This run uses the ASAP7 PDK with modified .lib files. The gates' delay, capacitance and power values were changed, so the results differ from those of the original ASAP7. The other PDK files (.lef, .gds, wire RC) are unchanged.

[config.mk]
export PLATFORM = asap7
export DESIGN_NAME = lsu_flat
export DESIGN_NICKNAME = d
export VERILOG_FILES = /design/src/rtl/lsu_pkg.sv /design/src/rtl/lsu_if.sv /design/src/rtl/lsu_load_align.sv /design/src/rtl/lsu.sv /design/src/flat_wrapper.sv
export SDC_FILE = /design/constraint.sdc
export NUM_CORES = 1
export LEC_CHECK = 0
export ABC_AREA = 1
export BUFFER_PORTS_ARGS = -buffer_cell BUFx2_ASAP7_75t_R
export CORE_UTILIZATION = 45
export CORNER = WC
export CTS_BUF_LIST = BUFx8_ASAP7_75t_R
export CTS_CLUSTER_DIAMETER = 40
export DETAILED_ROUTE_END_ITERATION = 12
export PLACE_DENSITY = 0.69
export SLEW_MARGIN = 20
export SYNTH_ARGS = -nofsm -noshare
export SYNTH_HDL_FRONTEND = slang
export SYNTH_SLANG_ARGS = --single-unit
export WC_NLDM_LIB_FILES = /design/modified/asap7sc7p5t_AO_RVT_SS_nldm_211120.lib /design/modified/asap7sc7p5t_INVBUF_RVT_SS_nldm_220122.lib /design/modified/asap7sc7p5t_OA_RVT_SS_nldm_211120.lib /design/modified/asap7sc7p5t_SIMPLE_RVT_SS_nldm_211120.lib /design/modified/asap7sc7p5t_SEQ_RVT_SS_nldm_220123.lib
[constraint.sdc]
# times in ps, capacitances in fF
create_clock -name clk -period 650 [get_ports clk]
set_clock_uncertainty 15 [all_clocks]
set_input_delay 32.5 -clock clk [delete_from_list [all_inputs] [get_ports clk]]
set_output_delay 32.5 -clock clk [all_outputs]
set_load 10 [all_outputs]
[src/rtl/lsu_pkg.sv]
// rtl/lsu_pkg.sv - shared types, size/funct3 constants and lane helpers for the load/store unit
package lsu_pkg;

  typedef enum logic [1:0] {
    IDLE  = 2'd0,
    REQ   = 2'd1,
    WAIT  = 2'd2,
    DRAIN = 2'd3
  } lsu_state_e;

  localparam logic [1:0] SZ_B = 2'd0;
  localparam logic [1:0] SZ_H = 2'd1;
  localparam logic [1:0] SZ_W = 2'd2;
  localparam logic [1:0] SZ_D = 2'd3;

  localparam logic [2:0] F3_LB  = 3'b000;
  localparam logic [2:0] F3_LH  = 3'b001;
  localparam logic [2:0] F3_LW  = 3'b010;
  localparam logic [2:0] F3_LD  = 3'b011;
  localparam logic [2:0] F3_LBU = 3'b100;
  localparam logic [2:0] F3_LHU = 3'b101;
  localparam logic [2:0] F3_LWU = 3'b110;
  localparam logic [2:0] F3_SB  = 3'b000;
  localparam logic [2:0] F3_SH  = 3'b001;
  localparam logic [2:0] F3_SW  = 3'b010;
  localparam logic [2:0] F3_SD  = 3'b011;

  function automatic logic [7:0] be_mask(input logic [1:0] size, input logic [2:0] off);
    logic [7:0] base;
    case (size)
      SZ_B:    base = 8'h01;
      SZ_H:    base = 8'h03;
      SZ_W:    base = 8'h0F;
      default: base = 8'hFF;
    endcase
    return base << off;
  endfunction

  function automatic logic is_misaligned(input logic [1:0] size, input logic [2:0] off);
    logic bad;
    case (size)
      SZ_B:    bad = 1'b0;
      SZ_H:    bad = off[0];
      SZ_W:    bad = |off[1:0];
      default: bad = |off;
    endcase
    return bad;
  endfunction

endpackage

[src/rtl/lsu_if.sv]
// rtl/lsu_if.sv - single-port data-memory request/grant/response bus
interface lsu_if #(
  parameter int AW = 64,
  parameter int DW = 64
);
  logic          req;
  logic          we;
  logic [AW-1:0] addr;
  logic [7:0]    be;
  logic [DW-1:0] wdata;
  logic          gnt;
  logic          rvalid;
  logic [DW-1:0] rdata;

  modport master (
    output req, we, addr, be, wdata,
    input  gnt, rvalid, rdata
  );

  modport slave (
    input  req, we, addr, be, wdata,
    output gnt, rvalid, rdata
  );
endinterface

[src/rtl/lsu_load_align.sv]
// rtl/lsu_load_align.sv - lane select and sign/zero extension of load data
module lsu_load_align
  import lsu_pkg::*;
#(
  parameter int DW = 64
) (
  input  logic [DW-1:0] rdata,
  input  logic [2:0]    addr_lo,
  input  logic [2:0]    funct3,
  output logic [DW-1:0] data
);

  logic [DW-1:0] lane;

  assign lane = rdata >> {addr_lo, 3'b000};

  // funct3 3'b111 has no load encoding; it falls through to a full doubleword
  always_comb begin
    data = lane;
    case (funct3)
      F3_LB:   data = {{(DW-8){lane[7]}}, lane[7:0]};
      F3_LH:   data = {{(DW-16){lane[15]}}, lane[15:0]};
      F3_LW:   data = {{(DW-32){lane[31]}}, lane[31:0]};
      F3_LBU:  data = {{(DW-8){1'b0}}, lane[7:0]};
      F3_LHU:  data = {{(DW-16){1'b0}}, lane[15:0]};
      F3_LWU:  data = {{(DW-32){1'b0}}, lane[31:0]};
      default: data = lane;
    endcase
  end

endmodule

[src/rtl/lsu.sv]
// rtl/lsu.sv - MEM-stage load/store unit driving a single-port data memory
module lsu
  import lsu_pkg::*;
#(
  parameter int AW = 64,
  parameter int DW = 64
) (
  input  logic          clk,
  input  logic          rst_n,
  input  logic          ex_valid,
  input  logic          ex_is_load,
  input  logic          ex_is_store,
  input  logic [2:0]    ex_funct3,
  input  logic [AW-1:0] ex_addr,
  input  logic [DW-1:0] ex_wdata,
  input  logic [4:0]    ex_rd,
  input  logic          flush,
  output logic          lsu_busy,
  lsu_if.master         dmem,
  output logic          wb_valid,
  output logic [4:0]    wb_rd,
  output logic [DW-1:0] wb_data,
  output logic          misalign,
  output logic [AW-1:0] misalign_addr
);

  localparam logic [1:0] S_IDLE  = IDLE;
  localparam logic [1:0] S_REQ   = REQ;
  localparam logic [1:0] S_WAIT  = WAIT;
  localparam logic [1:0] S_DRAIN = DRAIN;

  logic [1:0]    state;
  logic [AW-1:0] addr_q;
  logic [2:0]    funct3_q;
  logic          we_q;
  logic [4:0]    rd_q;
  logic [7:0]    be_q;
  logic [DW-1:0] wdata_q;
  logic [DW-1:0] load_data;
  logic          accept;
  logic          bad_align;

  assign accept    = (state == S_IDLE) & ex_valid & (ex_is_load | ex_is_store) & ~flush;
  assign bad_align = is_misaligned(ex_funct3[1:0], ex_addr[2:0]);

  assign lsu_busy   = (state != S_IDLE);
  assign dmem.req   = (state == S_REQ);
  assign dmem.we    = we_q;
  assign dmem.addr  = {addr_q[AW-1:3], 3'b000};
  assign dmem.be    = be_q;
  assign dmem.wdata = wdata_q;

  lsu_load_align #(.DW(DW)) u_load_align (
    .rdata   (dmem.rdata),
    .addr_lo (addr_q[2:0]),
    .funct3  (funct3_q),
    .data    (load_data)
  );

  always_ff @(posedge clk or negedge rst_n) begin
    if (!rst_n) begin
      state         <= S_IDLE;
      addr_q        <= '0;
      funct3_q      <= '0;
      we_q          <= 1'b0;
      rd_q          <= '0;
      be_q          <= '0;
      wdata_q       <= '0;
      wb_valid      <= 1'b0;
      wb_rd         <= '0;
      wb_data       <= '0;
      misalign      <= 1'b0;
      misalign_addr <= '0;
    end else begin
      wb_valid <= 1'b0;
      misalign <= 1'b0;
      case (state)
        S_IDLE: begin
          if (accept) begin
            if (bad_align) begin
              misalign      <= 1'b1;
              misalign_addr <= ex_addr;
            end else begin
              addr_q   <= ex_addr;
              funct3_q <= ex_funct3;
              we_q     <= ex_is_store;
              rd_q     <= ex_rd;
              be_q     <= be_mask(ex_funct3[1:0], ex_addr[2:0]);
              wdata_q  <= ex_wdata << {ex_addr[2:0], 3'b000};
              state    <= S_REQ;
            end
          end
        end
        S_REQ: begin
          // a grant beats a coincident flush; a granted load must still drain its response
          if (dmem.gnt) begin
            if (we_q)       state <= S_IDLE;
            else if (flush) state <= S_DRAIN;
            else            state <= S_WAIT;
          end else if (flush) begin
            state <= S_IDLE;
          end
        end
        S_WAIT: begin
          if (dmem.rvalid) begin
            if (!flush) begin
              wb_valid <= 1'b1;
              wb_rd    <= rd_q;
              wb_data  <= load_data;
            end
            state <= S_IDLE;
          end else if (flush) begin
            state <= S_DRAIN;
          end
        end
        default: begin
          if (dmem.rvalid) state <= S_IDLE;
        end
      endcase
    end
  end

endmodule

[src/flat_wrapper.sv]
// flat-port wrapper written by rule: the top's interface ports become plain ports
module lsu_flat import lsu_pkg::*;
#(
  parameter int AW = 64,
  parameter int DW = 64
)
  (clk, rst_n, ex_valid, ex_is_load, ex_is_store, ex_funct3, ex_addr, ex_wdata, ex_rd, flush, lsu_busy, wb_valid, wb_rd, wb_data, misalign, misalign_addr, dmem_req, dmem_we, dmem_addr, dmem_be, dmem_wdata, dmem_gnt, dmem_rvalid, dmem_rdata);
  lsu_if #(.AW(AW), .DW(DW)) dmem_i ();
  input  logic clk;
  input  logic rst_n;
  input  logic ex_valid;
  input  logic ex_is_load;
  input  logic ex_is_store;
  input  logic [2:0] ex_funct3;
  input  logic [AW-1:0] ex_addr;
  input  logic [DW-1:0] ex_wdata;
  input  logic [4:0] ex_rd;
  input  logic flush;
  output logic lsu_busy;
  output logic wb_valid;
  output logic [4:0] wb_rd;
  output logic [DW-1:0] wb_data;
  output logic misalign;
  output logic [AW-1:0] misalign_addr;
  output wire logic [$bits(dmem_i.req)-1:0] dmem_req;
  output wire logic [$bits(dmem_i.we)-1:0] dmem_we;
  output wire logic [$bits(dmem_i.addr)-1:0] dmem_addr;
  output wire logic [$bits(dmem_i.be)-1:0] dmem_be;
  output wire logic [$bits(dmem_i.wdata)-1:0] dmem_wdata;
  input wire logic [$bits(dmem_i.gnt)-1:0] dmem_gnt;
  input wire logic [$bits(dmem_i.rvalid)-1:0] dmem_rvalid;
  input wire logic [$bits(dmem_i.rdata)-1:0] dmem_rdata;
  assign dmem_req = dmem_i.req;
  assign dmem_we = dmem_i.we;
  assign dmem_addr = dmem_i.addr;
  assign dmem_be = dmem_i.be;
  assign dmem_wdata = dmem_i.wdata;
  assign dmem_i.gnt = dmem_gnt;
  assign dmem_i.rvalid = dmem_rvalid;
  assign dmem_i.rdata = dmem_rdata;
  lsu #(.AW(AW), .DW(DW)) u_core (.clk(clk), .rst_n(rst_n), .ex_valid(ex_valid), .ex_is_load(ex_is_load), .ex_is_store(ex_is_store), .ex_funct3(ex_funct3), .ex_addr(ex_addr), .ex_wdata(ex_wdata), .ex_rd(ex_rd), .flush(flush), .lsu_busy(lsu_busy), .dmem(dmem_i), .wb_valid(wb_valid), .wb_rd(wb_rd), .wb_data(wb_data), .misalign(misalign), .misalign_addr(misalign_addr));
endmodule
[asap7_excerpts/config.mk]
# Excerpt of asap7/config.mk
# The design's config.mk overrides what is set with ?=.
export DONT_USE_CELLS          = *x1p*_ASAP7* *xp*_ASAP7*
export DONT_USE_CELLS          += SDF* ICG*
export MIN_ROUTING_LAYER       ?= M2
export MIN_CLK_ROUTING_LAYER   ?= M4
export MAX_ROUTING_LAYER       ?= M7
[asap7_excerpts/tech.lef]
# Excerpt of asap7/lef/asap7_tech_1x_201209.lef
LAYER M1
  TYPE ROUTING ;
  DIRECTION VERTICAL ;
  PITCH 0.036 ;
  WIDTH 0.018 ;
END M1
LAYER M2
  TYPE ROUTING ;
  DIRECTION HORIZONTAL ;
  WIDTH 0.018 ;
  PITCH 0.045 0.036 ;
END M2
LAYER M3
  TYPE ROUTING ;
  DIRECTION VERTICAL ;
  PITCH 0.036 ;
  WIDTH 0.018 ;
END M3
LAYER M4
  TYPE ROUTING ;
  DIRECTION HORIZONTAL ;
  PITCH 0.048 ;
  WIDTH 0.024 ;
END M4
LAYER M5
  TYPE ROUTING ;
  DIRECTION VERTICAL ;
  PITCH 0.048 ;
  WIDTH 0.024 ;
END M5
LAYER M6
  TYPE ROUTING ;
  DIRECTION HORIZONTAL ;
  PITCH 0.064 ;
  WIDTH 0.032 ;
END M6
LAYER M7
  TYPE ROUTING ;
  DIRECTION VERTICAL ;
  PITCH 0.064 ;
  WIDTH 0.032 ;
  TYPE ROUTING ;
  DIRECTION VERTICAL ;
END M7
# Excerpt of asap7/lef/asap7sc7p5t_28_R_1x_220121a.lef
SITE asap7sc7p5t
  CLASS CORE ;
  SIZE 0.054 BY 0.270 ;
END asap7sc7p5t
[asap7_excerpts/setRC.tcl]
# Excerpt of asap7/setRC.tcl
# Resistance in kohm and capacitance in fF, per um of wire. Final timing uses extracted values instead.
set_layer_rc -layer M2 -resistance 4.62311E-02 -capacitance 1.84542E-01
set_layer_rc -layer M3 -resistance 3.63251E-02 -capacitance 1.53955E-01
set_layer_rc -layer M4 -resistance 2.03083E-02 -capacitance 1.89434E-01
set_layer_rc -layer M5 -resistance 1.93005E-02 -capacitance 1.71593E-01
set_layer_rc -layer M6 -resistance 1.18619E-02 -capacitance 1.76146E-01
set_layer_rc -layer M7 -resistance 1.25311E-02 -capacitance 1.47030E-01
set_wire_rc -signal -resistance 3.23151E-02 -capacitance 1.73323E-01
set_wire_rc -clock -resistance 5.13971E-02 -capacitance 1.44549E-01
[asap7_excerpts/modified/cells.lib]
/* modified .lib (not the original values) */
/* Excerpt of the modified library that the flow read. Cells: for some kinds of gate, the type with
   the most total area after synthesis (run 1). Some cells of the worst setup path after synthesis
   (run 1) are included. Delay tables are given for some arcs of that path, cut to the rows and
   columns near its slews and loads. Further tables are examples, with their first few index points
   only. Units and nominal conditions, the same in each file, are given once. Everything else is
   left out. */
/* /design/modified/asap7sc7p5t_AO_RVT_SS_nldm_211120.lib (modified) */
library (asap7sc7p5t_AO_RVT_SS_nldm_211120) {
  delay_model : table_lookup;
  capacitive_load_unit (1,ff);
  leakage_power_unit : "1pW";
  time_unit : "1ps";
  voltage_unit : "1V";
  nom_voltage : 0.63;
  lu_table_template (delay_template_7x7_x1) {
    variable_1 : input_net_transition;
    variable_2 : total_output_net_capacitance;
  }
  cell (AOI21x1_ASAP7_75t_R) {
    area : 0.11664;
    leakage_power () {
      value : 1447.02;
    }
    pin (Y) {
      direction : output;
      function : "(!A1 * !B) + (!A2 * !B)";
      timing () {
        related_pin : "A2";
        timing_sense : negative_unate;
        timing_type : combinational;
        cell_rise (delay_template_7x7_x1) {
          index_1 ("20, 40");
          index_2 ("0.36, 0.72");
          values ( \
            "22.1724, 25.4098", \
            "26.9478, 30.8368" \
          );
        }
      }
    }
    pin (A1) {
      direction : input;
      capacitance : 1.23534;
    }
    pin (A2) {
      direction : input;
      capacitance : 1.06242;
    }
    pin (B) {
      direction : input;
      capacitance : 1.27962;
    }
  }
}
/* /design/modified/asap7sc7p5t_INVBUF_RVT_SS_nldm_220122.lib (modified) */
library (asap7sc7p5t_INVBUF_RVT_SS_nldm_211120) {
  lu_table_template (delay_template_7x7_x1) {
    variable_1 : input_net_transition;
    variable_2 : total_output_net_capacitance;
  }
  power_lut_template (power_template_7x7_x1) {
    variable_1 : input_transition_time;
    variable_2 : total_output_net_capacitance;
  }
  cell (BUFx2_ASAP7_75t_R) {
    area : 0.0729;
    leakage_power () {
      value : 1829.32;
    }
    pin (Y) {
      direction : output;
      function : "A";
    }
    pin (A) {
      direction : input;
      capacitance : 0.481175;
    }
  }
  cell (BUFx4f_ASAP7_75t_R) {
    area : 0.11664;
    pin (Y) {
      direction : output;
      function : "A";
      timing () {
        related_pin : "A";
        timing_sense : positive_unate;
        timing_type : combinational;
        cell_rise (delay_template_7x7_x1) {
          index_1 ("40, 80");
          index_2 ("2.88, 5.76, 11.52");
          values ( \
            "50.3309, 57.7737, 71.3668", \
            "63.8756, 71.5627, 85.3607" \
          );
        }
      }
    }
    pin (A) {
      direction : input;
      capacitance : 0.901181;
    }
  }
  cell (INVx1_ASAP7_75t_R) {
    area : 0.04374;
    leakage_power () {
      value : 813.232;
    }
    pin (Y) {
      direction : output;
      function : "!A";
      timing () {
        related_pin : "A";
        timing_sense : negative_unate;
        timing_type : combinational;
        cell_fall (delay_template_7x7_x1) {
          index_1 ("20, 40, 80, 160");
          index_2 ("0.72, 1.44, 2.88");
          values ( \
            "12.7884, 16.5727, 23.2884", \
            "17.2444, 22.5922, 30.6472", \
            "23.2556, 30.9647, 42.2667", \
            "31.47, 42.115, 57.6887" \
          );
        }
      }
      internal_power () {
        related_pin : "A";
        rise_power (power_template_7x7_x1) {
          index_1 ("5, 10, 20");
          index_2 ("0.72, 1.44");
          values ( \
            "0.0719088, 0.0730189", \
            "0.0698532, 0.0714355", \
            "0.0674978, 0.0685918" \
          );
        }
      }
    }
    pin (A) {
      direction : input;
      capacitance : 0.596129;
    }
  }
}
/* /design/modified/asap7sc7p5t_OA_RVT_SS_nldm_211120.lib (modified) */
library (asap7sc7p5t_OA_RVT_SS_nldm_211120) {
  lu_table_template (delay_template_7x7_x1) {
    variable_1 : input_net_transition;
    variable_2 : total_output_net_capacitance;
  }
  cell (OA21x2_ASAP7_75t_R) {
    area : 0.10206;
    leakage_power () {
      value : 1647.15;
    }
    pin (Y) {
      direction : output;
      function : "(A1 * B) + (A2 * B)";
      timing () {
        related_pin : "A1";
        timing_sense : positive_unate;
        timing_type : combinational;
        cell_rise (delay_template_7x7_x1) {
          index_1 ("5, 10");
          index_2 ("1.44, 2.88, 5.76");
          values ( \
            "45.5979, 54.3592, 69.6512", \
            "47.9099, 56.6833, 71.9802" \
          );
        }
      }
    }
    pin (A1) {
      direction : input;
      capacitance : 0.661776;
    }
    pin (A2) {
      direction : input;
      capacitance : 0.700372;
    }
    pin (B) {
      direction : input;
      capacitance : 0.685774;
    }
  }
}
/* /design/modified/asap7sc7p5t_SIMPLE_RVT_SS_nldm_211120.lib (modified) */
library (asap7sc7p5t_SIMPLE_RVT_SS_nldm_211120) {
  lu_table_template (delay_template_7x7_x1) {
    variable_1 : input_net_transition;
    variable_2 : total_output_net_capacitance;
  }
  power_lut_template (power_template_7x7_x1) {
    variable_1 : input_transition_time;
    variable_2 : total_output_net_capacitance;
  }
  cell (AND2x2_ASAP7_75t_R) {
    area : 0.08748;
    leakage_power () {
      value : 1693.85;
    }
    pin (Y) {
      direction : output;
      function : "(A * B)";
      timing () {
        related_pin : "A";
        timing_sense : positive_unate;
        timing_type : combinational;
        cell_rise (delay_template_7x7_x1) {
          index_1 ("5, 10, 20");
          index_2 ("1.44, 2.88, 5.76");
          values ( \
            "35.9811, 43.1957, 55.9029", \
            "37.7943, 45.0054, 57.7214", \
            "41.1253, 48.3138, 61.0259" \
          );
        }
      }
    }
    pin (A) {
      direction : input;
      capacitance : 0.60412;
    }
    pin (B) {
      direction : input;
      capacitance : 0.662024;
    }
  }
  cell (NAND2x1_ASAP7_75t_R) {
    area : 0.08748;
    leakage_power () {
      value : 764.925;
    }
    pin (Y) {
      direction : output;
      function : "(!A) + (!B)";
      timing () {
        related_pin : "A";
        timing_sense : negative_unate;
        timing_type : combinational;
        cell_rise (delay_template_7x7_x1) {
          index_1 ("5, 10, 20");
          index_2 ("0.72, 1.44, 2.88");
          values ( \
            "16.9077, 22.269, 32.7655", \
            "18.7649, 24.1722, 34.7123", \
            "22.7609, 28.1353, 38.6757" \
          );
        }
      }
    }
    pin (A) {
      direction : input;
      capacitance : 1.22087;
    }
    pin (B) {
      direction : input;
      capacitance : 1.22027;
    }
  }
  cell (NOR2x1_ASAP7_75t_R) {
    area : 0.08748;
    leakage_power () {
      value : 892.67;
    }
    pin (Y) {
      direction : output;
      function : "(!A * !B)";
      timing () {
        related_pin : "B";
        timing_sense : negative_unate;
        timing_type : combinational;
        cell_fall (delay_template_7x7_x1) {
          index_1 ("10, 20, 40, 80");
          index_2 ("0.72, 1.44, 2.88");
          values ( \
            "9.96282, 13.0986, 19.1066", \
            "12.9858, 16.196, 22.183", \
            "17.3021, 21.6734, 28.5009", \
            "23.4309, 29.5854, 38.9548" \
          );
        }
      }
      internal_power () {
        related_pin : "B";
        rise_power (power_template_7x7_x1) {
          index_1 ("5, 10");
          index_2 ("0.72, 1.44, 2.88");
          values ( \
            "0.14325, 0.145335, 0.14648", \
            "0.13941, 0.14191, 0.144002" \
          );
        }
      }
    }
    pin (A) {
      direction : input;
      capacitance : 0.987215;
    }
    pin (B) {
      direction : input;
      capacitance : 1.00344;
    }
  }
  cell (OR3x1_ASAP7_75t_R) {
    area : 0.08748;
    leakage_power () {
      value : 781.131;
    }
    pin (Y) {
      direction : output;
      function : "(A) + (B) + (C)";
      timing () {
        related_pin : "A";
        timing_sense : positive_unate;
        timing_type : combinational;
        cell_rise (delay_template_7x7_x1) {
          index_1 ("5, 10");
          index_2 ("0.72, 1.44, 2.88");
          values ( \
            "25.4111, 31.8486, 44.1842", \
            "27.7147, 34.1839, 46.5777" \
          );
        }
      }
    }
    pin (A) {
      direction : input;
      capacitance : 0.7359;
    }
    pin (B) {
      direction : input;
      capacitance : 0.68461;
    }
    pin (C) {
      direction : input;
      capacitance : 0.685308;
    }
  }
  cell (TIEHIx1_ASAP7_75t_R) {
    area : 0.04374;
    leakage_power () {
      value : 1.30908;
    }
    pin (H) {
      direction : output;
      function : "1";
    }
  }
}
/* /design/modified/asap7sc7p5t_SEQ_RVT_SS_nldm_220123.lib (modified) */
library (asap7sc7p5t_SEQ_RVT_SS_nldm_220123) {
  lu_table_template (delay_template_7x7) {
    variable_1 : input_net_transition;
    variable_2 : total_output_net_capacitance;
  }
  power_lut_template (passive_power_template_7x1) {
    variable_1 : input_transition_time;
  }
  cell (DFFASRHQNx1_ASAP7_75t_R) {
    area : 0.37908;
    leakage_power () {
      value : 3043.34;
    }
    pin (QN) {
      direction : output;
      function : "IQN";
      timing () {
        related_pin : "CLK";
        timing_sense : non_unate;
        timing_type : rising_edge;
        cell_fall (delay_template_7x7) {
          index_1 ("5, 10");
          index_2 ("0.72, 1.44");
          values ( \
            "83.5591, 93.2863", \
            "85.4645, 95.2137" \
          );
        }
      }
    }
    pin (CLK) {
      direction : input;
      capacitance : 0.412283;
      internal_power () {
        when : "(!D * !RESETN * !SETN * !QN)";
        rise_power (passive_power_template_7x1) {
          index_1 ("5, 10, 20");
          values ( \
            "0.131606, 0.130632, 0.129088" \
          );
        }
      }
    }
    pin (D) {
      direction : input;
      capacitance : 0.50142;
    }
    pin (RESETN) {
      direction : input;
      capacitance : 0.668824;
    }
    pin (SETN) {
      direction : input;
      capacitance : 0.975089;
    }
    ff (IQN,IQNN) {
      clear : "!SETN";
      clocked_on : "CLK";
      next_state : "!D";
      preset : "!RESETN";
    }
  }
}
Results with the modified .lib:
# --- The excerpt's cells in the synthesized netlist (run 1) ---
synth_cell_usage:
  columns: ["cell", "n", "total_area_um2"]
  rows:
  - ["DFFASRHQNx1", 282, 106.901]
  - ["NOR2x1", 622, 54.413]
  - ["INVx1", 442, 19.333]
  - ["AOI21x1", 156, 18.196]
  - ["BUFx2", 116, 8.456]
  - ["OA21x2", 38, 3.878]
  - ["AND2x2", 42, 3.674]
  - ["BUFx4f", 19, 2.216]
  - ["NAND2x1", 20, 1.750]
  - ["OR3x1", 2, 0.175]
  - ["TIEHIx1", 1, 0.044]
  - ["other types (16)", 490, 59.253]
  - ["total", 2230, 278.288]

# --- Cell delays on the worst setup path before layout (run 1) ---
# No wires, ideal clock.
synth_path_start:
  path_kind: "reg-to-reg"
  launch_clk_at_ps: 0.0
synth_path_arcs:
  columns: ["cell", "pins", "edge_in_out", "input_transition_ps", "load_cap_fF", "arc_delay_ps", "t_out_ps"]
  rows:
  - ["DFFASRHQNx1", "CLK->QN", "rise->fall", 0.0, 0.56, 79.5, 79.5]
  - ["BUFx3", "A->Y", "fall->fall", 34.2, 3.94, 57.5, 136.9]
  - ["INVx2", "A->Y", "fall->rise", 29.8, 7.93, 37.7, 174.6]
  - ["BUFx4f", "A->Y", "rise->rise", 58.2, 9.16, 72.1, 246.7]
  - ["BUFx6f", "A->Y", "rise->rise", 55.6, 9.72, 63.6, 310.3]
  - ["NOR2x1", "B->Y", "rise->fall", 42.8, 1.96, 24.7, 335.0]
  - ["NOR3x1", "A->Y", "fall->rise", 25.2, 0.60, 14.8, 349.9]
  - ["INVx1", "A->Y", "rise->fall", 22.6, 1.76, 18.9, 368.7]
  - ["AOI21x1", "A2->Y", "fall->rise", 21.6, 0.60, 24.7, 393.5]
  - ["INVx1", "A->Y", "rise->fall", 41.1, 1.00, 19.5, 413.0]
  - ["NOR2x1", "B->Y", "fall->rise", 19.9, 1.00, 15.4, 428.4]
  - ["NOR2x1", "B->Y", "rise->fall", 20.7, 1.06, 14.7, 443.1]
  - ["AOI21x1", "A2->Y", "fall->rise", 24.9, 0.50, 24.7, 467.7]
synth_capture:
  arrival_time_ps: 467.7
  required_ps: 591.6
  slack_ps: 123.9

Results with the modified .lib:
==> results of run 1 <==
[what timing repair did]
action | CTS | global route
hold buffers | 626 | 11
hold endpoints to repair | 413 | 10
endpoints found under the setup margin | 0 | 10
[flip-flops by register name, summed over array words and instances, names as in the netlist]
signal,count
u_core.addr_q,64
u_core.dmem.be,8
u_core.dmem.wdata,64
u_core.dmem.we,1
u_core.funct3_q,3
u_core.misalign,1
u_core.misalign_addr,64
u_core.rd_q,5
u_core.state,2
u_core.wb_data,64
u_core.wb_rd,5
u_core.wb_valid,1
[critical path, delay by kind of cell, from the launching register on]
| family | cells | cell delay (ps) |
|---|---|---|
| buffers and inverters | 5 | 314 |
| DFF | 1 | 122 |
| and+or+nand+nor | 4 | 72 |
| AOI/OAI and AO/OA | 2 | 55 |
[how the worst max path moves through the flow]
stage,end,slack (ps)
after floorplan,u_core.wb_data[22]$_DFFE_PN0P_,124
after detailed placement,u_core.wb_data[41]$_DFFE_PN0P_,72
after global placement,u_core.wb_data[41]$_DFFE_PN0P_,75
after CTS,u_core.wb_data[5]$_DFFE_PN0P_,11
final,u_core.wb_data[20]$_DFFE_PN0P_,20
after global routing,u_core.wb_data[8]$_DFFE_PN0P_,2
[cell families after synthesis]
| group | count (synthesis) |
|---|---|
| flops | 282 |
| simple gates | 901 |
| compound gates | 401 |
| buf+inv | 644 |
| other cells | 2 |
[metal layers]
| metal | routed length [um] | global-route usage | vias to the layer above | share of wire |
|---|---|---|---|---|
| M1 | - | - | 9071 | - |
| M2 | 2469 | 0.2727 | 12730 | 0.31 |
| M3 | 4090 | 0.2853 | 1651 | 0.52 |
| M4 | 928 | 0.03305 | 388 | 0.12 |
| M5 | 395 | 0.04059 | 2 | 0.050 |
| M6 | 0 | 0 | 0 | 0 |
| M7 | 0 | 0 | - | 0 |
[metrics by stage]
stage	hold WS, ps	total power (W)	area, um2
detailed placement	59.20	0.002510	322.9
floorplan	-11.88	0.002215	290.7
finish	2.346	0.002936	380.5
global placement	58.75	0.002497	322.9
global route	0.4151	0.003044	380.5
CTS	-16.40	0.002923	378.7
[cell type report]
type / instances / area share
multi-input combinational: 1302 / 0.3524
sequential: 282 / 0.2810
timing repair buffer: 1193 / 0.2413
inverter: 447 / 0.05200
tie: 285 / 0.03276
clock buffer: 50 / 0.02299
tap: 182 / 0.01395
clock inverter: 23 / 0.003526
[cells in the mapped netlist (all sizes together)]
| cell type | number |
|---|---|
| AND4 | 1 |
| TIELO | 1 |
| OR3 | 2 |
| OA21 | 38 |
| OAI21 | 1 |
| NOR2 | 625 |
| NOR3 | 172 |
| AND2 | 43 |
| AND3 | 38 |
| AOI211 | 26 |
| INV | 447 |
| BUF | 197 |
| NAND2 | 20 |
| TIEHI | 1 |
| AO21 | 180 |
| AOI21 | 156 |
| DFFASRHQN | 282 |
[power groups by stage]
stage / registers [W] / clock network [W] / logic, W
final: 0.000568 / 0.000287 / 0.00208
after global routing: 0.000580 / 0.000305 / 0.00216
after CTS: 0.000567 / 0.000290 / 0.00207
after detailed placement: 0.000571 / 0 / 0.00194
after global placement: 0.000569 / 0 / 0.00193
after floorplan: 0.000547 / 0 / 0.00167
==> impl_metrics.py, run 1 <==
metrics = {
    "yosys": {
        "synth_cell_type_count": 27,
        "netlist_area_um2": 278.3,
        "ys_ff_latch": 282,
        "synth_top_area_cell": "DFFASRHQNx1",
        "synth_comb_area_leader": "simple AND/OR/NAND/NOR gates",
        "synth_seq_area_share": 0.3841,
        "synth_area_per_cell_um2": 0.1248,
        "synthSimpleGateAreaFrac": 0.3292,
        "ys_top_cells_by_area": "DFFASRHQNx1 38%, NOR2x1 20%, NOR3x1 9.9%",
        "yosys_warnings": 1,
        "synth_fa_ha_area_frac": 0,
        "synth_compound_area_frac": 0.1527,
        "syn_inst": 2230,
        "synth_top_area_share": 0.3841,
        "synth_xor_area_frac": 0,
    },
    "timing": {
        "setup_viol_count_final": 0,
        "worst_slack_ps": 20.35,
        "timing.final.crit_share": 0.9687,
        "slew_violations": 0,
        "fin_crit_ps": 629.6,
        "tightest_slew_ps": 255.2,
        "timing.final.hold_violations": 0,
        "fmax_ghz": 1.588,
        "relSlewSlack": 0.2023,
        "final.setup.tns_ps": 0,
        "rsz0062_at_grt": "false",
    },
    "place": {
        "gp_congestion": 0.5847,
        "hpwl_um": 5627,
        "port_buffers": 478,
        "dp_cells": 3052,
        "dp_slack_ps": 72.36,
    },
    "final_layout": {
        "fin_util": 0.6234,
        "layout.cells.most_common": "BUFx2",
        "mostFrequentLayoutCells": "1110 x BUFx2, 622 x NOR2x1, 449 x INVx1",
        "seq_area_um2": 106.9,
        "drive_above_1_share": 0.3763,
        "multi_input_area_um2": 134.1,
        "final_cells": 3764,
        "fillCellCount": 2996,
        "n_antenna_cell": 0,
        "area_growth_pct": 36.72,
        "layout.nets": 3759,
    },
    "critical_path": {
        "crit_type": "register to register",
        "crit_start": "u_core.addr_q[0]$_DFFE_PN0P_",
        "crit_fanout": 24,
        "endpoint_kind": "register",
        "cpPeakStageDelay_ps": 122,
        "worstSetupStartpointType": "register",
        "reg2reg_from": "u_core.addr_q[0]$_DFFE_PN0P_",
        "reg2reg_depth": 11,
        "arrival_ps": 757,
        "cpMostUsedCell": "NOR2x1",
        "worst_ep_required_time_ps": 777,
        "critPathSlowestCell": "DFFASRHQNx1",
        "crit_chain": "BUFx10 -> BUFx6f -> NOR2x1 -> INVx1 -> AOI21x1 -> BUFx2 -> NOR3x1 -> BUFx2 -> NOR2x1 -> NOR2x1 -> AOI21x1",
        "r2r_end": "u_core.wb_data[20]$_DFFE_PN0P_",
        "rrSetupSlack_ps": 20,
    },
    "drt": {
        "routed_wirelength_um": 7885,
        "via_per_inst": 6.335,
        "antenna_left": 0,
        "wl_per_cell_um": 2.095,
        "drc_errors": 0,
        "dr.pass1.iters": 4,
        "vias": 23850,
        "drtIter0Drc": 406,
    },
    "floorplanning": {
        "die_h_um": 26.87,
        "row_count": 91,
        "core-area_um2": 610.3,
        "die_w_um": 26.87,
        "ios": 482,
        "initial_core_util": 0.4560,
        "design.die.area_um2": 721.9,
    },
    "power_and_ir_drop": {
        "pwr-share-clk": 0.098,
        "p_sw_frac": 0.6324,
        "p_seq_frac": 0.194,
        "vdd_drop_max_v": 0.003172,
        "p_leak_nw": 3247,
        "intPower_w": 0.001076,
        "cellPowerDensity_nw_per_um2": 7716,
        "power_switching_w": 0.001857,
        "pwr-share-comb": 0.709,
    },
    "clocking": {
        "cts_buffer_depth": 3,
        "cts_tree": "done",
        "htreeDepth": 2,
        "cts_buffers": 40,
        "path_clk_slew_ps": 31,
        "cts_setup_buffers": 0,
        "clockRootBuffer": "BUFx8",
        "clock-sinks": 282,
        "clock_latency_ps": 179,
    },
    "grt": {
        "gr-total-overflow": 0,
        "grt_use_total": 0.1300,
        "grt_max_degree": 61,
        "grt_pass1_vias": 23330,
        "grt_pass1_wl_um": 12150,
    },
    "run": {
        "maxCapViolCount": 0,
    },
    "hold_path": {
        "min_path_cells": 6,
        "hold_start": "ex_valid",
        "min_to": "u_core.dmem.be[4]$_DFFE_PN0P_",
        "hold_path.class": "primary input to register",
    },
    "run_status": {
        "status": "finished clean",
    },
}
(Power assumes the default switching activity.)
==> run 2: changes to the inputs <==
==> constraint.sdc (replaced) <==
# times in ps, capacitances in fF
create_clock -name clk -period 800 [get_ports clk]
set_clock_uncertainty 15 [all_clocks]
set_input_delay 40 -clock clk [delete_from_list [all_inputs] [get_ports clk]]
set_output_delay 40 -clock clk [all_outputs]
set_load 10 [all_outputs]
Results with the modified .lib:
==> impl_metrics.py, run 2 (synthesis results as in run 1) <==
metrics = {
    "final_layout": {
        "mostFrequentLayoutCells": "1092 x BUFx2, 622 x NOR2x1, 446 x INVx1",
        "drive_above_1_share": 0.3701,
        "finalInstanceArea_um2": 376.4,
        "final_cells": 3724,
        "layout.cells.most_common": "BUFx2",
        "layout.nets": 3722,
        "area_growth_pct": 35.25,
        "n_antenna_cell": 0,
    },
    "critical_path": {
        "worst_ep_required_time_ps": 925,
        "rrSetupSlack_ps": 85,
        "worstSetupStartpointType": "register",
        "reg2reg_from": "u_core.addr_q[0]$_DFFE_PN0P_",
        "crit_start": "u_core.addr_q[0]$_DFFE_PN0P_",
        "crit_chain": "BUFx6f -> INVx3 -> BUFx6f -> NOR2x1 -> NOR3x1 -> BUFx2 -> NOR3x1 -> BUFx2 -> NOR3x1 -> BUFx2 -> INVx1 -> BUFx2 -> AOI21x1",
        "r2r_end": "u_core.wb_data[27]$_DFFE_PN0P_",
        "endpoint_kind": "register",
        "crit_fanout": 37,
        "critPathSlowestCell": "BUFx6f",
        "arrival_ps": 839,
        "cpPeakStageDelay_ps": 99,
        "cpMostUsedCell": "BUFx2",
        "crit_type": "register to register",
        "crit_path_end": "u_core.wb_data[27]$_DFFE_PN0P_",
        "reg2reg_depth": 13,
    },
    "grt": {
        "grt_pass1_wl_um": 12000,
        "grt_pass1_vias": 22920,
        "grt_max_degree": 54,
        "gr-total-overflow": 0,
        "grt_use_total": 0.1286,
    },
    "place": {
        "gp_congestion": 0.6132,
        "hpwl_um": 5604,
        "port_buffers": 478,
        "dp_cells": 3021,
        "place_area_um2": 319.1,
    },
    "floorplanning": {
        "die_w_um": 26.87,
        "core-area_um2": 610.3,
        "ios": 482,
        "row_count": 91,
        "die_h_um": 26.87,
        "design.die.area_um2": 721.9,
        "initial_core_util": 0.4560,
    },
    "clocking": {
        "htreeDepth": 2,
        "clockRootBuffer": "BUFx8",
        "cts_tree": "done",
        "path_clk_slew_ps": 31,
        "clock-sinks": 282,
        "cts_buffers": 39,
        "clock_latency_ps": 183,
        "cts_buffer_depth": 3,
    },
    "power_and_ir_drop": {
        "vdd_drop_max_v": 0.002895,
        "p_leak_nw": 3129,
        "cellPowerDensity_nw_per_um2": 6303,
    },
    "run": {
        "maxCapViolCount": 0,
    },
    "drt": {
        "drc_errors": 0,
        "vias": 23500,
        "drtIter0Drc": 416,
        "antenna_left": 0,
        "via_per_inst": 6.309,
        "routed_wirelength_um": 7772,
        "dr.pass1.iters": 5,
        "wl_per_cell_um": 2.087,
    },
    "timing": {
        "final.setup.tns_ps": 0,
        "rsz0062_at_grt": "false",
        "hold_slack_ps": 8.229,
        "relSlewSlack": 0.2320,
        "timing.final.hold_violations": 0,
        "setup_viol_count_final": 0,
        "timing.final.crit_share": 0.8932,
        "fmax_ghz": 1.399,
        "tightest_slew_ps": 245.7,
        "slew_violations": 0,
        "fin_crit_ps": 714.6,
    },
    "hold_path": {
        "hold_path.class": "primary input to register",
    },
    "run_status": {
        "status": "finished clean",
    },
}
## run 2: cell types whose count changed in the layout (fill, tap and decap cells not counted), sizes merged
cell / previous run / this run
INV: 470 / 468
CKINVDC: 0 / 1
BUF: 1243 / 1204
## run 2: final cells by class
class | instances | area [um2]
timing repair buffer | 1157 | 88.12
fill | 3097 | 233.9
tap | 182 | 5.307
sequential | 282 | 106.9
clock inverter | 22 | 1.487
tie | 285 | 12.47
multi-input combinational | 1302 | 134.1
inverter | 447 | 19.79
clock buffer | 47 | 8.223
## run 2: power by group
part / switching [W] / total (W) / internal, W
sequential: 0.000108 / 0.000464 / 0.000356
combinational: 0.00127 / 0.00169 / 0.000410
clock: 0.000121 / 0.000223 / 0.000102
## run 2: worst max-delay path, delay by kind of cell, from the launching register on
| kind | cells | cell delay, ps |
|---|---|---|
| buf+inv | 8 | 404 |
| simple gates | 4 | 107 |
| flops | 1 | 98 |
| compound gates | 1 | 23 |
## run 2: timing repair
| action | 4_1_cts | 5_1_grt |
|---|---|---|
| endpoints found under the setup margin | 0 | 3 |
| endpoints found under the hold margin | 461 | 0 |
| setup buffers | 0 | 7 |
| hold buffers | 619 | 0 |
## run 2: routing by layer
| layer | up-vias | GRT usage | routed length, um |
|---|---|---|---|
| M1 | 8994 | - | - |
| M3 | 1675 | 0.2788 | 3984 |
| M4 | 370 | 0.03512 | 938 |
| M5 | 2 | 0.04163 | 399 |
| M6 | 0 | 0 | 0 |
| M2 | 12450 | 0.2702 | 2450 |
| M7 | - | 0 | 0 |
## run 2: how the worst min path moves through the flow
stage                              start                                   end  slack (ps)  cells past startpoint
after global placement             rst_n  u_core.misalign_addr[45]$_DFFE_PN0P_          66                      1
final                     dmem_rdata[34]        u_core.wb_data[34]$_DFFE_PN0P_           8                      6
after detailed placement           rst_n         u_core.addr_q[39]$_DFFE_PN0P_          66                      1
after global routing      dmem_rdata[34]        u_core.wb_data[34]$_DFFE_PN0P_         0.7                      6
after floorplan                    rst_n          u_core.addr_q[0]$_DFFE_PN0P_          -4                      0
after CTS                   ex_wdata[22]     u_core.dmem.wdata[38]$_DFFE_PN0P_           1                     10
## run 2: stage by stage
stage          power [W]    util  setup WS (ps)
2_1_floorplan   0.001800       -          273.9
3_3_place_gp    0.002023  0.5228          99.86
3_5_place_dp    0.002034  0.5228          85.71
4_1_cts         0.002363  0.6127          9.910
5_1_grt         0.002462  0.6167          58.73
6_report        0.002372  0.6167          85.40
==> run 3: changes to the inputs <==
--- a/config.mk
+++ b/config.mk
@@ -13,7 +13,7 @@
 export CTS_CLUSTER_DIAMETER = 40
 export DETAILED_ROUTE_END_ITERATION = 12
 export PLACE_DENSITY = 0.69
-export SLEW_MARGIN = 20
+export REMOVE_ABC_BUFFERS = 1
 export SYNTH_ARGS = -nofsm -noshare
 export SYNTH_HDL_FRONTEND = slang
 export SYNTH_SLANG_ARGS = --single-unit
Results with the modified .lib:
==> impl_metrics.py, run 3 (synthesis results as in run 1) <==
metrics = {
    "clocking": {
        "cts_buffers": 39,
        "clock-sinks": 282,
        "clock_latency_ps": 178,
        "path_clk_slew_ps": 30,
        "cts_tree": "done",
        "cts_buffer_depth": 3,
        "htreeDepth": 2,
        "clockRootBuffer": "BUFx8",
    },
    "critical_path": {
        "reg2reg_from": "u_core.addr_q[0]$_DFFE_PN0P_",
        "endpoint_kind": "register",
        "crit_fanout": 42,
        "crit_path_end": "u_core.wb_data[24]$_DFFE_PN0P_",
        "rrSetupSlack_ps": 10,
        "crit_start": "u_core.addr_q[0]$_DFFE_PN0P_",
        "crit_type": "register to register",
        "arrival_ps": 912,
        "r2r_end": "u_core.wb_data[24]$_DFFE_PN0P_",
        "reg2reg_depth": 11,
        "worstSetupStartpointType": "register",
        "worst_ep_required_time_ps": 923,
    },
    "drt": {
        "wl_m3_um": 3776,
        "routed_wirelength_um": 7522,
        "vias": 23660,
        "m2_length_um": 2408,
        "wl_per_cell_um": 2.016,
        "antenna_left": 0,
        "drtIter0Drc": 400,
        "drc_errors": 0,
        "via_per_inst": 6.342,
        "dr.pass1.iters": 4,
        "m4_length_um": 965,
    },
    "floorplanning": {
        "design.die.area_um2": 721.9,
        "ios": 482,
        "core-area_um2": 610.3,
        "die_h_um": 26.87,
        "die_w_um": 26.87,
        "initial_core_util": 0.4560,
        "row_count": 91,
    },
    "timing": {
        "fmax_ghz": 1.266,
        "timing.final.crit_share": 0.9872,
        "rsz0062_at_grt": "false",
        "relSlewSlack": 0.1964,
        "slew_violations": 0,
        "tightest_slew_ps": 257.1,
        "timing.final.hold_violations": 0,
        "fin_crit_ps": 789.8,
        "setup_viol_count_final": 0,
    },
    "run_status": {
        "status": "finished clean",
    },
    "power_and_ir_drop": {
        "p_leak_nw": 3094,
        "cellPowerDensity_nw_per_um2": 6295,
        "vdd_drop_max_v": 0.003292,
    },
    "run": {
        "maxCapViolCount": 0,
    },
    "grt": {
        "grt_pass1_wl_um": 11740,
        "grt_pass1_vias": 22700,
        "grt_max_degree": 64,
        "gr-total-overflow": 0,
        "grt_use_total": 0.1243,
    },
    "place": {
        "port_buffers": 478,
        "place_area_um2": 319.2,
        "dp_cells": 3024,
        "gp_congestion": 0.5890,
        "hpwl_um": 5164,
    },
    "final_layout": {
        "fin_util": 0.6151,
        "fillCellCount": 2997,
        "n_antenna_cell": 0,
        "layout.cells.most_common": "BUFx2",
        "area_growth_pct": 34.89,
        "mostFrequentLayoutCells": "1113 x BUFx2, 622 x NOR2x1, 447 x INVx1",
        "final_cells": 3731,
        "finalInstanceArea_um2": 375.4,
        "layout.nets": 3731,
        "drive_above_1_share": 0.3711,
    },
    "hold_path": {
        "hold_path.class": "primary input to register",
    },
}
run 3: cell types whose count changed in the layout (fill, tap and decap cells not counted), sizes merged:
| cell | before | now |
|---|---|---|
| BUF | 1204 | 1214 |
| CKINVDC | 1 | 0 |
| INV | 468 | 466 |
run 3: cell type report:
| cell class | count | area, um2 | share of cell area |
|---|---|---|---|
| Multi-Input combinational cell | 1302 | 134.1 | 0.3572 |
| Sequential cell | 282 | 106.9 | 0.2848 |
| Timing Repair Buffer | 1166 | 87.38 | 0.2328 |
| Inverter | 447 | 19.80 | 0.05274 |
| Tie cell | 285 | 12.47 | 0.03321 |
| Clock buffer | 48 | 8.398 | 0.02237 |
| Tap cell | 182 | 5.307 | 0.01414 |
| Clock inverter | 19 | 1.050 | 0.002796 |
run 3: power by group:
group | internal (W) | switching [W] | leakage, nW
Clock | 0.000103 | 0.000121 | 167
Sequential | 0.000356 | 0.000109 | 516
Combinational | 0.000405 | 0.00127 | 2410
Total | 0.000864 | 0.00150 | 3090
run 3: per-layer routing:
metal  vias up  GRT usage  part of all wire
M3        1733     0.2633              0.50
M4         372    0.04206              0.13
M1        9010          -                 -
M7           -          0                 0
M2       12540     0.2646              0.32
M6           0          0           0.00053
M5           4    0.03701             0.049
run 3: worst min-delay path by stage:
| stage | start | to | slack, ps | cells past startpoint |
|---|---|---|---|---|
| floorplan | rst_n | u_core.addr_q[0]$_DFFE_PN0P_ | -4 | 0 |
| global placement | rst_n | u_core.wb_data[48]$_DFFE_PN0P_ | 70 | 1 |
| detailed placement | rst_n | u_core.wb_valid$_DFF_PN0_ | 71 | 1 |
| CTS | dmem_rdata[62] | u_core.wb_data[46]$_DFFE_PN0P_ | -25 | 5 |
| global route | ex_wdata[6] | u_core.dmem.wdata[22]$_DFFE_PN0P_ | 2 | 7 |
| finish | ex_wdata[6] | u_core.dmem.wdata[22]$_DFFE_PN0P_ | 9 | 7 |
run 3: repair_timing:
action                                 in CTS  in global routing
hold buffers                              619                 21
setup buffers                               0                  0
endpoints found under the hold margin     372                 24
run 3: stage by stage:
step	TNS (ps)	setup WS, ps	hold WS, ps	power, W
5_1_grt	0	0.6096	2.291	0.002452
6_report	0	10.22	9.295	0.002363
3_5_place_dp	0	132.3	71.22	0.002025
3_3_place_gp	0	130.7	69.95	0.002014
4_1_cts	0	30.99	-25.11	0.002353
2_1_floorplan	-177228	-1024	-4.378	0.001794
run 3: critical path, stage by stage (launching register included):
cell and delay [ps]:
DFFASRHQNx1 149, BUFx6f 115, BUFx6f 130, NOR2x1 60
NOR3x1 23, BUFx2 49, AOI211x1 23, BUFx2 75
NOR2x1 14, BUFx2 36, INVx1 14, AOI21x1 22
